--- src/rtl/adc_frame_buffer.sv ---
// Ping-pong frame buffer between the ADC SPI reader and the FFT stage.
// Optional build macro ADC_TWOS_COMP_EN: store samples as sign-extended two's complement.
module adc_frame_buffer #(
  parameter int N_SAMPLES = 64,
  parameter int DATA_W    = 16,
  parameter int ADC_BITS  = 12,
  parameter int ADC_SHIFT = 0,
  localparam int AW = $clog2(N_SAMPLES)
) (
  input  logic              CLOCK,
  input  logic              RESET,
  input  logic [15:0]       DATA_IN,
  input  logic              DV,
  input  logic [AW-1:0]     RD_ADDR,
  output logic [DATA_W-1:0] RD_DATA,
  output logic              FRAME_READY,
  input  logic              FRAME_DONE,
  output logic              OVERRUN,
  output logic [AW:0]       FILL_LEVEL
);

  localparam logic [AW:0]   FULL_LEVEL = (AW+1)'(N_SAMPLES);
  localparam logic [AW-1:0] LAST_IDX   = AW'(N_SAMPLES - 1);

  typedef enum logic {FILL, FULL_WAIT} state_t;

  state_t            state_q;
  logic              dv_prev_q;
  logic              wr_bank_q;
  logic              rd_bank_q;
  logic [AW-1:0]     wr_ptr_q;
  logic              ready_q;
  logic              handoff_q;
  logic              overrun_q;
  logic [DATA_W-1:0] rd_data_q;

  logic [DATA_W-1:0] mem [2*N_SAMPLES];

  logic [ADC_BITS-1:0] field;
  logic [DATA_W-1:0]   sample_d;
  logic                accept;
  logic                frame_release;
  logic                last_write;
  logic                wr_en;

  assign field = ADC_BITS'(DATA_IN >> ADC_SHIFT);

  always_comb begin
    sample_d = '0;
`ifdef ADC_TWOS_COMP_EN
    // Inverting the offset-binary MSB gives the sign; replicate it upward.
    for (int i = 0; i < DATA_W; i++) begin
      sample_d[i] = ~field[ADC_BITS-1];
    end
    sample_d[ADC_BITS-2:0] = field[ADC_BITS-2:0];
`else
    sample_d[ADC_BITS-1:0] = field;
`endif
  end

  assign accept        = DV & ~dv_prev_q;
  assign frame_release = FRAME_DONE & ready_q;
  assign last_write    = (wr_ptr_q == LAST_IDX);
  assign wr_en         = accept & (state_q == FILL);

  always_ff @(posedge CLOCK) begin
    if (wr_en) begin
      mem[{wr_bank_q, wr_ptr_q}] <= sample_d;
    end
  end

  always_ff @(posedge CLOCK or posedge RESET) begin
    if (RESET) begin
      rd_data_q <= '0;
    end else if (ready_q) begin
      rd_data_q <= mem[{rd_bank_q, RD_ADDR}];
    end
  end

  always_ff @(posedge CLOCK or posedge RESET) begin
    if (RESET) begin
      state_q   <= FILL;
      dv_prev_q <= 1'b1;
      wr_bank_q <= 1'b0;
      rd_bank_q <= 1'b0;
      wr_ptr_q  <= '0;
      ready_q   <= 1'b0;
      handoff_q <= 1'b0;
      overrun_q <= 1'b0;
    end else begin
      dv_prev_q <= DV;
      handoff_q <= 1'b0;
      // handoff_q delays a new frame by one cycle after a release so the consumer sees a low gap.
      if (handoff_q) begin
        ready_q <= 1'b1;
      end
      if (frame_release) begin
        ready_q <= 1'b0;
      end
      case (state_q)
        FILL: begin
          if (accept) begin
            if (last_write) begin
              if (ready_q && !FRAME_DONE) begin
                state_q <= FULL_WAIT;
              end else begin
                rd_bank_q <= wr_bank_q;
                wr_bank_q <= ~wr_bank_q;
                wr_ptr_q  <= '0;
                if (frame_release) begin
                  handoff_q <= 1'b1;
                end else begin
                  ready_q <= 1'b1;
                end
              end
            end else begin
              wr_ptr_q <= wr_ptr_q + AW'(1);
            end
          end
        end
        FULL_WAIT: begin
          if (accept) begin
            overrun_q <= 1'b1;
          end
          if (frame_release) begin
            rd_bank_q <= wr_bank_q;
            wr_bank_q <= ~wr_bank_q;
            wr_ptr_q  <= '0;
            handoff_q <= 1'b1;
            state_q   <= FILL;
          end
        end
        default: state_q <= FILL;
      endcase
    end
  end

  assign RD_DATA     = rd_data_q;
  assign FRAME_READY = ready_q;
  assign OVERRUN     = overrun_q;
  assign FILL_LEVEL  = (state_q == FULL_WAIT) ? FULL_LEVEL : {1'b0, wr_ptr_q};

endmodule
--- config.mk ---
export PLATFORM = ihp-sg13g2
export DESIGN_NAME = adc_frame_buffer
export DESIGN_NICKNAME = d
export VERILOG_FILES = /design/src/rtl/adc_frame_buffer.sv
export SDC_FILE = /design/constraint.sdc
export NUM_CORES = 1
export LEC_CHECK = 0
export BUFFER_PORTS_ARGS = -buffer_cell sg13g2_buf_2
export CAP_MARGIN = 15
export CORE_MARGIN = 24
export CORE_UTILIZATION = 56
export DETAILED_ROUTE_END_ITERATION = 8
export PLACE_DENSITY_LB_ADDON = 0.08
export SLEW_MARGIN = 20
export SYNTH_ARGS = -nofsm -noshare
export SYNTH_HDL_FRONTEND = slang
export SYNTH_SLANG_ARGS = --single-unit
--- constraint.sdc ---
create_clock -name CLOCK -period 1.55 [get_ports CLOCK]
set_input_delay 0.31 -clock CLOCK [delete_from_list [all_inputs] [get_ports CLOCK]]
set_output_delay 0.31 -clock CLOCK [all_outputs]
set_load 0.02 [all_outputs]
; Word-level counts from Yosys, hierarchy flattened
; Memories as Yosys holds them, arrays and structs flattened. A register that Yosys moved wholly into a read port is not among the register bits.
; Cells that the tools add are included.
[totals]
reg_bits = 29
latch_bits = 0
mem_bits_rw = 1536
rom_bits = 0
elab_cells = 63
memories = 1
[op_classes]
n_addsub = 1
multipliers = 0
div_mod_pow = 0
n_lt_le_gt_ge = 0
eq_ne = 6
n_shift = 0
n_mux = 35
bitwise = 6
n_reduce_logical = 5
[mem_list]
columns = memory, words, width, read_ports, rd_ports_with_merged_regs, write_ports, line
row1 = mem, 128, 12, 1, 1, 1, 37  ; logic [DATA_W-1:0] mem [2*N_SAMPLES];
[op_table]
columns = cell, count
row1 = 1-bit 2-to-1 mux, 25
row2 = 6-bit 2-to-1 mux, 4
row3 = 6-bit case mux with 2 select lines, 1
row4 = 1-bit case mux with 2 select lines, 4
row5 = 7-bit 2-to-1 mux, 1
row6 = 6-bit by 1-bit adder with 6-bit output (second input constant), 1
row7 = 6-bit equality test (second input constant), 1
row8 = 2-bit inequality test (second input constant), 3
row9 = 4-bit AND reduction, 1
row10 = 1-bit AND, 3
row11 = 3-bit inequality test (second input constant), 1
row12 = 1-bit NOT, 3
row13 = 3-bit AND reduction, 1
row14 = 2-bit by 1-bit inequality test with 1-bit output (second input constant), 1
row15 = 2-bit AND reduction, 1
row16 = 1-bit logical AND, 1
row17 = 1-bit zero test, 1

; Depth between registers and ports, before layout
; Gate-level depths: netlist (run 1).
[depth]
word_depth = 7
depth_mapped = 11
mapped_depth_nobuf = 7

; Least setup slack after synthesis (run 1)
; OpenSTA, ideal clock, no wires.
[synth_path]
kind = input to register
from = input RD_ADDR[2]
to = register rd_data_q[1], in the netlist RD_DATA[1] (read register of mem)
setup_time_ns = 0.125
t_arrival_ns = 1.359
required_time_ns = 1.425
path_slack_ns = 0.067
path_stages = 9
path_buffers = 4
cell_sequence = buf_16 -> buf_16 -> buf_8 -> buf_8 -> mux4_1 -> mux4_1 -> or2_1 -> a221oi_1 -> o21ai_1
[synth_lines]
columns = element, line
row1 = "start, declared", 14  ; input logic [AW-1:0] RD_ADDR,
row2 = "end, declared", 35  ; logic [DATA_W-1:0] rd_data_q;

==> impl_metrics.tcl, run 1 <==
set metrics [dict create \
    grt_max_degree 17 \
    fin_crit_ps 1590 \
    clk_pin_slew_ps 30 \
    synth_top_cell_area_share_pct 56.6 \
    die_h_um 539 \
    finalPower_mw 99.4 \
    vias 43767 \
    crit_chain "buf_2 -> buf_8 -> buf_4 -> buf_4 -> mux4_1 -> a22oi_1 -> buf_2 -> nand2_1 -> a221oi_1 -> a21oi_1 -> mux2_1" \
    seqPwrFrac_pct 57.9 \
    wirelength_um 283000 \
    cts.hold.buffers_added 0 \
    outcome "complete, but fails checks" \
    synth_seq_area_share_pct 56.6 \
    arrival_ps 1900 \
    drtAntennaViolNets 0 \
    peakVddDrop_v 0.0172 \
    drt-pass1-iter-count 5 \
    hold_viol 0 \
    grt_pass1_vias 48145 \
    cp_max_fo 7 \
    netlist_instances 4730 \
    drv_cap 0 \
    clock_skew_ps 17.9 \
    via_per_inst 6.10 \
    place_hpwl_um 218000 \
    tap_cells 0 \
    drt_iter0_markers 2233 \
    design_area_um2 166000 \
    clock.fmax_ghz 0.630 \
    setup.worst_path.start_class "input pin" \
    crit_path_max_incr_delay_ps 230 \
    p_switching_mw 15.7 \
    grt_pass1_wl_um 405000 \
    synth_area_leaders "dfrbpq_1, mux2_1, mux4_1" \
    layout.nets 7196 \
    rsz0062_at_grt "yes" \
    relSlewSlack_pct 83.0 \
    final_common_cell "mux2_1" \
    crit_buf_inv 5 \
    numCtsBuffers 245 \
    synth_top_cell_by_area "dfrbpq_1" \
    layout-drive-gt1-share_pct 15.5 \
    fillers 9726 \
    fin_crit_sh_pct 102 \
    area_growth_pct 22.6 \
    antenna_cells 0 \
    remaining_drc_errors 0 \
    wl_per_cell_um 39.4 \
    coreArea_um2 239000 \
    dpl-instance-area_um2 154000 \
    yosys_warnings 1 \
    cts_num_sinks 1561 \
    dieArea_um2 291000 \
    setup_slack_ps -37.0 \
    cp.required_ps 1870 \
    drv_fanout 1 \
    gp_congestion 0.489 \
    hold_class "input pin to flop" \
    synth_area_um2 135000 \
    power_frac_clock_pct 35.9 \
    p_int_mw 83.7 \
    layout_common_cells "mux2_1, dfrbpq_1, tiehi, buf_1, mux4_1" \
    synth.ff_latch_count 1561 \
    cts_tree "built" \
    cts_root_buffer "buf_16" \
    core.rowCount 129 \
    insertion_delay_ps 450 \
    antenna_found_initial 2 \
    ys_types 38 \
    ys.flop_type "dfrbpq_1" \
    end_kind "flop" \
    final-max-slew-violation-count 0 \
    violations "fanout limit, setup timing" \
    port_buffers 42 \
    die_x_um 539 \
    synth_area_per_cell_um2 28.6 \
    cts_buffer_depth 4 \
    combPwrFrac_pct 6.2 \
    crit_slowest_cell "a221oi_1" \
    multi_input_comb_area_um2 50800 \
    hold-worst-slack_ps 115 \
    finalSetupViolCount 2 \
    crit_family "buffers and inverters" \
    p_leak_nw 5970 \
    setup_tns_ps -54.1 \
    gr-total-overflow 0 \
    ff_latch_area_um2 76500 \
    worst_pin_slew_ps 425 \
    crit_type "input pin to flop" \
    start_util_pct 56.4 \
    cts-htree-levels 5 \
    swShare_pct 15.7 \
    grt.total_usage_pct 12.4 \
    power.density_nw_per_um2 600 \
    ios 51 \
]
[path summary, 6_finish.rpt]
check                                 start          end  slack, ps  depth (start not counted)
min in group asynchronous             RESET  wr_ptr_q[5]        300                          2
max in group asynchronous             RESET      OVERRUN        890                          3
worst min-delay path                     DV    dv_prev_q        120                          3
worst max-delay path             RD_ADDR[0]   RD_DATA[9]        -40                         11
worst min register to register      OVERRUN      OVERRUN        290                          1
worst max register to register  wr_ptr_q[0]  mem[123][1]          0                          7
[layer usage]
metal   part of all wire [%]  routed length, µm  GRT usage [%]  vias up
Metal1                     -                  -              -    22473
Metal2                    50             143000           28.4    20615
Metal3                    47             133000           21.4      663
Metal4                   2.4               6660          0.349       16
Metal5                 0.049                138        0.00813        -
[power by group through the flow]
stage	clock, mW	combinational [mW]	sequential (mW)
floorplan	0	4.26	57.7
global placement	0	6.01	58.0
detailed placement	0	6.06	58.0
CTS	35.7	6.10	57.6
global route	37.1	6.60	57.7
finish	35.7	6.17	57.6
[cells in the mapped netlist (3+ instances only)]
cell / instances
mux2_1: 1627
dfrbpq_1: 1561
mux4_1: 406
buf_1: 193
buf_8: 159
buf_4: 104
nand2_2: 92
nand2_1: 69
o21ai_1: 65
nor2_1: 61
a21oi_1: 54
buf_2: 49
nand2b_1: 39
a221oi_1: 32
nor3_1: 28
nor2b_1: 26
a22oi_1: 25
nand3_1: 23
nor2_2: 21
buf_16: 15
and2_1: 13
inv_1: 12
or2_1: 9
nor4_1: 8
inv_2: 7
a21o_1: 6
nand4_1: 6
inv_4: 3
nand3b_1: 3
nor3_2: 3
[sequential cells by signal (all words and copies together) (netlist names)]
name / count
mem: 1536
RD_DATA: 12
wr_ptr_q: 6
FRAME_READY: 1
OVERRUN: 1
dv_prev_q: 1
handoff_q: 1
rd_bank_q: 1
state_q: 1
wr_bank_q: 1
[worst min-delay path: stages]
cell and delay (ps):
buf_2 70, buf_1 90, inv_1 40
[cell families after synthesis]
| group | after synthesis | share of synthesized area [%] |
|---|---|---|
| multiplexers | 2033 | 33.3 |
| AO/OA/AOI/OAI | 182 | 1.40 |
| XOR/XNOR | 1 | 0.0107 |
| other | 2 | 0.0107 |
| AND/OR/NAND/NOR | 409 | 2.80 |
| buffers and inverters | 542 | 5.87 |
| flip-flops | 1561 | 56.6 |
[layout make-up]
cell class	instances	area share (%)
clock buffers	250	6.85
tie cells	1540	6.75
clock inverters	1	0.00329
multi-input cells	2625	30.6
flip-flops and latches	1561	46.2
inverters	22	0.0909
repair buffers	1175	9.50
[stage by stage]
stage | utilization [%] | std cells | setup slack [ps]
6_report | 69.2 | 7174 | -37.0
5_1_grt | 69.2 | 7174 | -55.6
4_1_cts | 69.1 | 7169 | 1.78
3_5_place_dp | 64.3 | 6919 | -677
3_3_place_gp | 64.3 | 6918 | -691
2_1_floorplan | - | 6268 | 66.6
[timing repair]
item                       in CTS  in global routing
pin swaps                       4                 10
gates resized for setup         9                 31
setup endpoints to repair      32                149
setup buffers                   0                  5
Note: power is estimated with default switching activity, not from simulation.
==> inputs of run 2 (changes only) <==
- RECOVER_POWER: unset -> 100
- clock period: 1.55 -> 1.45 ns (I/O delays scaled with it)
==> run 2 against run 1 <==
Against the previous run: the run still ends with fanout limit, setup timing unresolved; clock skew shrank 3.7 ps; flip-flop and latch count is the same; clock power grew 6.7%; first-iteration DRC count shrank 6.6%; register-to-register slack lost 90 ps; routed wire length shrank 0.38%; sequential power grew 6.9%; critical endpoint is now RD_DATA[1].
==> impl_metrics.tcl, run 2 (synthesized netlist as in run 1, its figures left out) <==
set metrics [dict create \
    fin_crit_sh_pct 112 \
    gp_congestion 0.479 \
    fillers 9608 \
    drtAntennaViolNets 0 \
    drt_iter0_markers 2086 \
    worst_pin_slew_ps 475 \
    peakVddDrop_v 0.0165 \
    antenna_cells 0 \
    hold_viol 0 \
    crit_chain "buf_8 -> buf_16 -> buf_16 -> buf_8 -> buf_16 -> mux4_1 -> nand2_1 -> nand3_1 -> o21ai_1 -> o21ai_1 -> a221oi_1 -> buf_2 -> o21ai_1" \
    p_leak_nw 5870 \
    gr-total-overflow 0 \
    end_kind "flop" \
    clk_pin_slew_ps 20 \
    largest_reg_flops 1536 \
    cts-htree-levels 5 \
    drv_fanout 1 \
    vias 44113 \
    fin_crit_ps 1630 \
    crit_type "input pin to flop" \
    cts_tree "built" \
    wl_per_cell_um 38.7 \
    insertion_delay_ps 450 \
    hold_class "input pin to flop" \
    die_h_um 539 \
    ios 51 \
    cts_num_sinks 1561 \
    cts_buffer_depth 4 \
    core.rowCount 129 \
    die_x_um 539 \
    top_register "mem" \
    final-max-slew-violation-count 0 \
    wirelength_um 282000 \
    grt_pass1_wl_um 404000 \
    start_util_pct 56.4 \
    ff_latch_area_um2 76500 \
    setup_slack_ps -179 \
    multi_input_comb_area_um2 50800 \
    tap_cells 0 \
    grt_pass1_vias 48254 \
    place_hpwl_um 216000 \
    layout_common_cells "mux2_1, dfrbpq_1, tiehi, buf_1, mux4_1" \
    final_common_cell "mux2_1" \
    crit_path_max_incr_delay_ps 270 \
    rsz0062_at_grt "yes" \
    port_buffers 42 \
    layout.nets 7302 \
    finalSetupViolCount 368 \
    setup.worst_path.start_class "input pin" \
    crit_buf_inv 6 \
    violations "fanout limit, setup timing" \
    crit_slowest_cell "mux4_1" \
    cp_max_fo 6 \
    design_area_um2 169000 \
    drt-pass1-iter-count 5 \
    area_growth_pct 24.7 \
    clock_skew_ps 14.3 \
    dieArea_um2 291000 \
    relSlewSlack_pct 81.1 \
    antenna_found_initial 4 \
    final_util_pct 70.4 \
    power.density_nw_per_um2 632 \
    drv_cap 0 \
    crit_family "compound AO/OA/AOI/OAI gates" \
    grt.total_usage_pct 12.3 \
    clock.fmax_ghz 0.614 \
    remaining_drc_errors 0 \
    hold-worst-slack_ps 167 \
    cp.required_ps 1770 \
    outcome "complete, but fails checks" \
    layout-drive-gt1-share_pct 16.9 \
    coreArea_um2 239000 \
    numCtsBuffers 245 \
    dpl-instance-area_um2 155000 \
    via_per_inst 6.06 \
    grt_max_degree 17 \
    cts_root_buffer "buf_16" \
    place_ws_ps -776 \
    arrival_ps 1940 \
]
run 2: cell count changes in the layout (fill, tap and decap cells not counted), moves of 4 or more:
| cell | change |
|---|---|
| nor2b_1 | -11 |
| buf_2 | +11 |
| buf_8 | +61 |
| buf_16 | +27 |
| dfrbpq_1 | -13 |
| nor2b_2 | +11 |
| buf_4 | -13 |
| dfrbpq_2 | +13 |
| buf_1 | +18 |
| inv_4 | +4 |
run 2: through the flow:
step	cells	TNS, ps	power [mW]
2_1_floorplan	6268	0	66.3
3_3_place_gp	6949	-151890	68.5
3_5_place_dp	6953	-155390	68.6
4_1_cts	7227	-819	106
5_1_grt	7280	-77570	109
6_report	7280	-8540	107
run 2: report_power, final:
group          switching (mW)  internal, mW
logic                    3.09          3.75
registers               0.668          60.9
clock network            13.1          25.1
run 2: tightest hold or removal path, stage by stage:
cell and delay (ps):
buf_2 80, nor2_1 70, nor2_1 60, a221oi_1 70
run 2: path summary, 6_finish.rpt:
check	startpoint	endpoint	slack, ps	cells past startpoint
worst max-delay path	RD_ADDR[2]	RD_DATA[1]	-180	13
worst min-delay path	FRAME_DONE	rd_bank_q	170	4
worst max register to register	dv_prev_q	mem[14][10]	-90	10
worst min register to register	OVERRUN	OVERRUN	310	1
max in group asynchronous	RESET	RD_DATA[10]	700	3
min in group asynchronous	RESET	wr_ptr_q[2]	370	2
run 2: timing repair:
action,in CTS,in global routing
resized for setup,67,177
gates cloned,0,0
pin swaps,30,35
setup buffers,24,58
setup endpoints to repair,273,1143
hold endpoints to repair,2,0
hold buffers,2,0
run 2: final cells by class:
cell class / instances / share of cell area (%)
multi-input combinational: 2625 / 30.2
clock inverter: 1 / 0.00323
timing repair buffer: 1281 / 11.0
clock buffer: 250 / 6.73
sequential: 1561 / 45.4
inverter: 22 / 0.107
tie: 1540 / 6.63
run 2: per-layer routing:
metal | vias to the layer above | global-route usage [%] | wire length (µm)
Metal5 | - | 0 | 29
Metal2 | 20807 | 28.7 | 145000
Metal3 | 633 | 20.7 | 130000
Metal1 | 22664 | - | -
Metal4 | 9 | 0.544 | 7260
==> inputs of run 3 (changes only) <==
- CORE_UTILIZATION: 56 -> 35
==> run 3 against run 2 <==
Against the previous run: the run still ends with fanout limit, setup timing unresolved; clock skew grew 7.2 ps; worst hold slack gained 55 ps; via count shrank 1.4%; design area grew 1.5%; non-clock buffer count grew 107; routed wire length grew 15%; setup slack lost 53 ps.
==> impl_metrics.tcl, run 3 (synthesized netlist as in run 1, its figures left out) <==
set metrics [dict create \
    antenna_found_initial 7 \
    core.rowCount 163 \
    cts_tree "built" \
    dpl-instance-area_um2 157000 \
    end_kind "flop" \
    layout.nets 7409 \
    rsz0062_at_grt "yes" \
    wl_metal3_um 157000 \
    hold_viol 0 \
    numCtsBuffers 245 \
    largest_reg_flops 1536 \
    wl_metal4_um 2530 \
    final_common_cell "mux2_1" \
    drt-metal2-wl_um 164000 \
    fillers 21243 \
    power.density_nw_per_um2 628 \
    cts_num_sinks 1561 \
    die_x_um 669 \
    arrival_ps 2030 \
    remaining_drc_errors 0 \
    cts-htree-levels 5 \
    dieArea_um2 448000 \
    ios 51 \
    worst_pin_slew_ps 652 \
    vias 43512 \
    hold_class "input pin to flop" \
    grt_pass1_vias 48931 \
    tap_cells 0 \
    hold-worst-slack_ps 222 \
    outcome "complete, but fails checks" \
    gr-total-overflow 0 \
    wl_per_cell_um 43.7 \
    grt_max_degree 17 \
    drv_fanout 2 \
    wirelength_um 323000 \
    grt.total_usage_pct 9.18 \
    crit_type "input pin to flop" \
    crit_chain "buf_16 -> buf_8 -> buf_2 -> buf_8 -> mux4_1 -> a22oi_1 -> a21oi_1 -> a221oi_1 -> buf_2 -> a21oi_2 -> mux2_1" \
    drtAntennaViolNets 0 \
    layout_common_cells "mux2_1, dfrbpq_1, tiehi, buf_1, mux4_1" \
    via_per_inst 5.89 \
    drt_iter0_markers 1526 \
    clock_skew_ps 21.5 \
    port_buffers 42 \
    area_growth_pct 26.6 \
    design_area_um2 171000 \
    final_util_pct 44.7 \
    place_hpwl_um 252000 \
    clock.fmax_ghz 0.595 \
    violations "fanout limit, setup timing" \
    crit_path_max_incr_delay_ps 300 \
    setup_tns_ps -72010 \
    top_register "mem" \
    cts_root_buffer "buf_16" \
    cts_buffer_depth 4 \
    grt_pass1_wl_um 448000 \
    cp.required_ps 1800 \
    final-max-slew-violation-count 0 \
    reg2reg_setup_slack_ps -120 \
    gp_congestion 0.462 \
    fin_crit_sh_pct 116 \
    crit_slowest_cell "a221oi_1" \
    layout-drive-gt1-share_pct 18.3 \
    insertion_delay_ps 470 \
    relSlewSlack_pct 74.0 \
    drv_cap 0 \
    coreArea_um2 383000 \
    drt-pass1-iter-count 4 \
    start_util_pct 35.3 \
    finalSetupViolCount 1032 \
    die_h_um 669 \
    cp_max_fo 7 \
    p_leak_nw 14600 \
    setup_slack_ps -232 \
    peakVddDrop_v 0.0171 \
    clk_pin_slew_ps 30 \
    setup.worst_path.start_class "input pin" \
    fin_crit_ps 1680 \
]
[run 3: final timing paths]
path / start / to / cells past startpoint
worst min-delay path: DATA_IN[5] / mem[94][5] / 2
worst min register to register: OVERRUN / OVERRUN / 1
max in group asynchronous: RESET / RD_DATA[8] / 5
min in group asynchronous: RESET / wr_ptr_q[1] / 3
worst max-delay path: RD_ADDR[2] / RD_DATA[9] / 11
worst max register to register: mem[69][9] / RD_DATA[9] / 8
[run 3: per-stage QoR]
stage	cells	total power [mW]	setup WS, ps
after floorplan	6268	66.3	3.74
after CTS	7312	108	-139
after global routing	7387	110	-202
after detailed placement	7046	69.0	-1460
final	7388	107	-232
after global placement	7041	68.9	-1090
[run 3: where the power goes]
group | switching (mW) | internal, mW | total [mW]
Sequential | 0.649 | 60.9 | 61.5
Combinational | 3.26 | 3.96 | 7.23
Clock | 13.6 | 25.1 | 38.7
Total | 17.5 | 89.9 | 107
[run 3: layout make-up]
type / instances / area [µm²] / area share, %
tie cells: 1540 / 11200 / 6.54
inverters: 22 / 165 / 0.0966
repair buffers: 1388 / 20900 / 12.2
flip-flops and latches: 1561 / 76500 / 44.7
clock buffers: 250 / 11300 / 6.63
multi-input cells: 2625 / 50900 / 29.8
clock inverters: 1 / 5.44 / 0.00318
diodes: 1 / 5.44 / 0.00318
[run 3: routing by layer]
layer | share of wire [%] | vias to the layer above | track usage (%)
Metal1 | - | 22876 | -
Metal4 | 0.78 | 2 | 0.0320
Metal5 | 0.00062 | - | 0
Metal3 | 48 | 306 | 16.4
Metal2 | 51 | 20328 | 20.7
[run 3: what timing repair did]
item / in CTS / in global routing
pin swaps: 18 / 64
setup buffers: 15 / 84
hold buffers: 5 / 0
gates resized for setup: 101 / 178
endpoints found under the hold margin: 12 / 0
setup endpoints to repair: 339 / 625
[run 3: worst max-delay path: cells and delay by family]
kind            cells  cell delay (ps)
mux                 2              410
buf+inv             5              700
compound gates      4              610
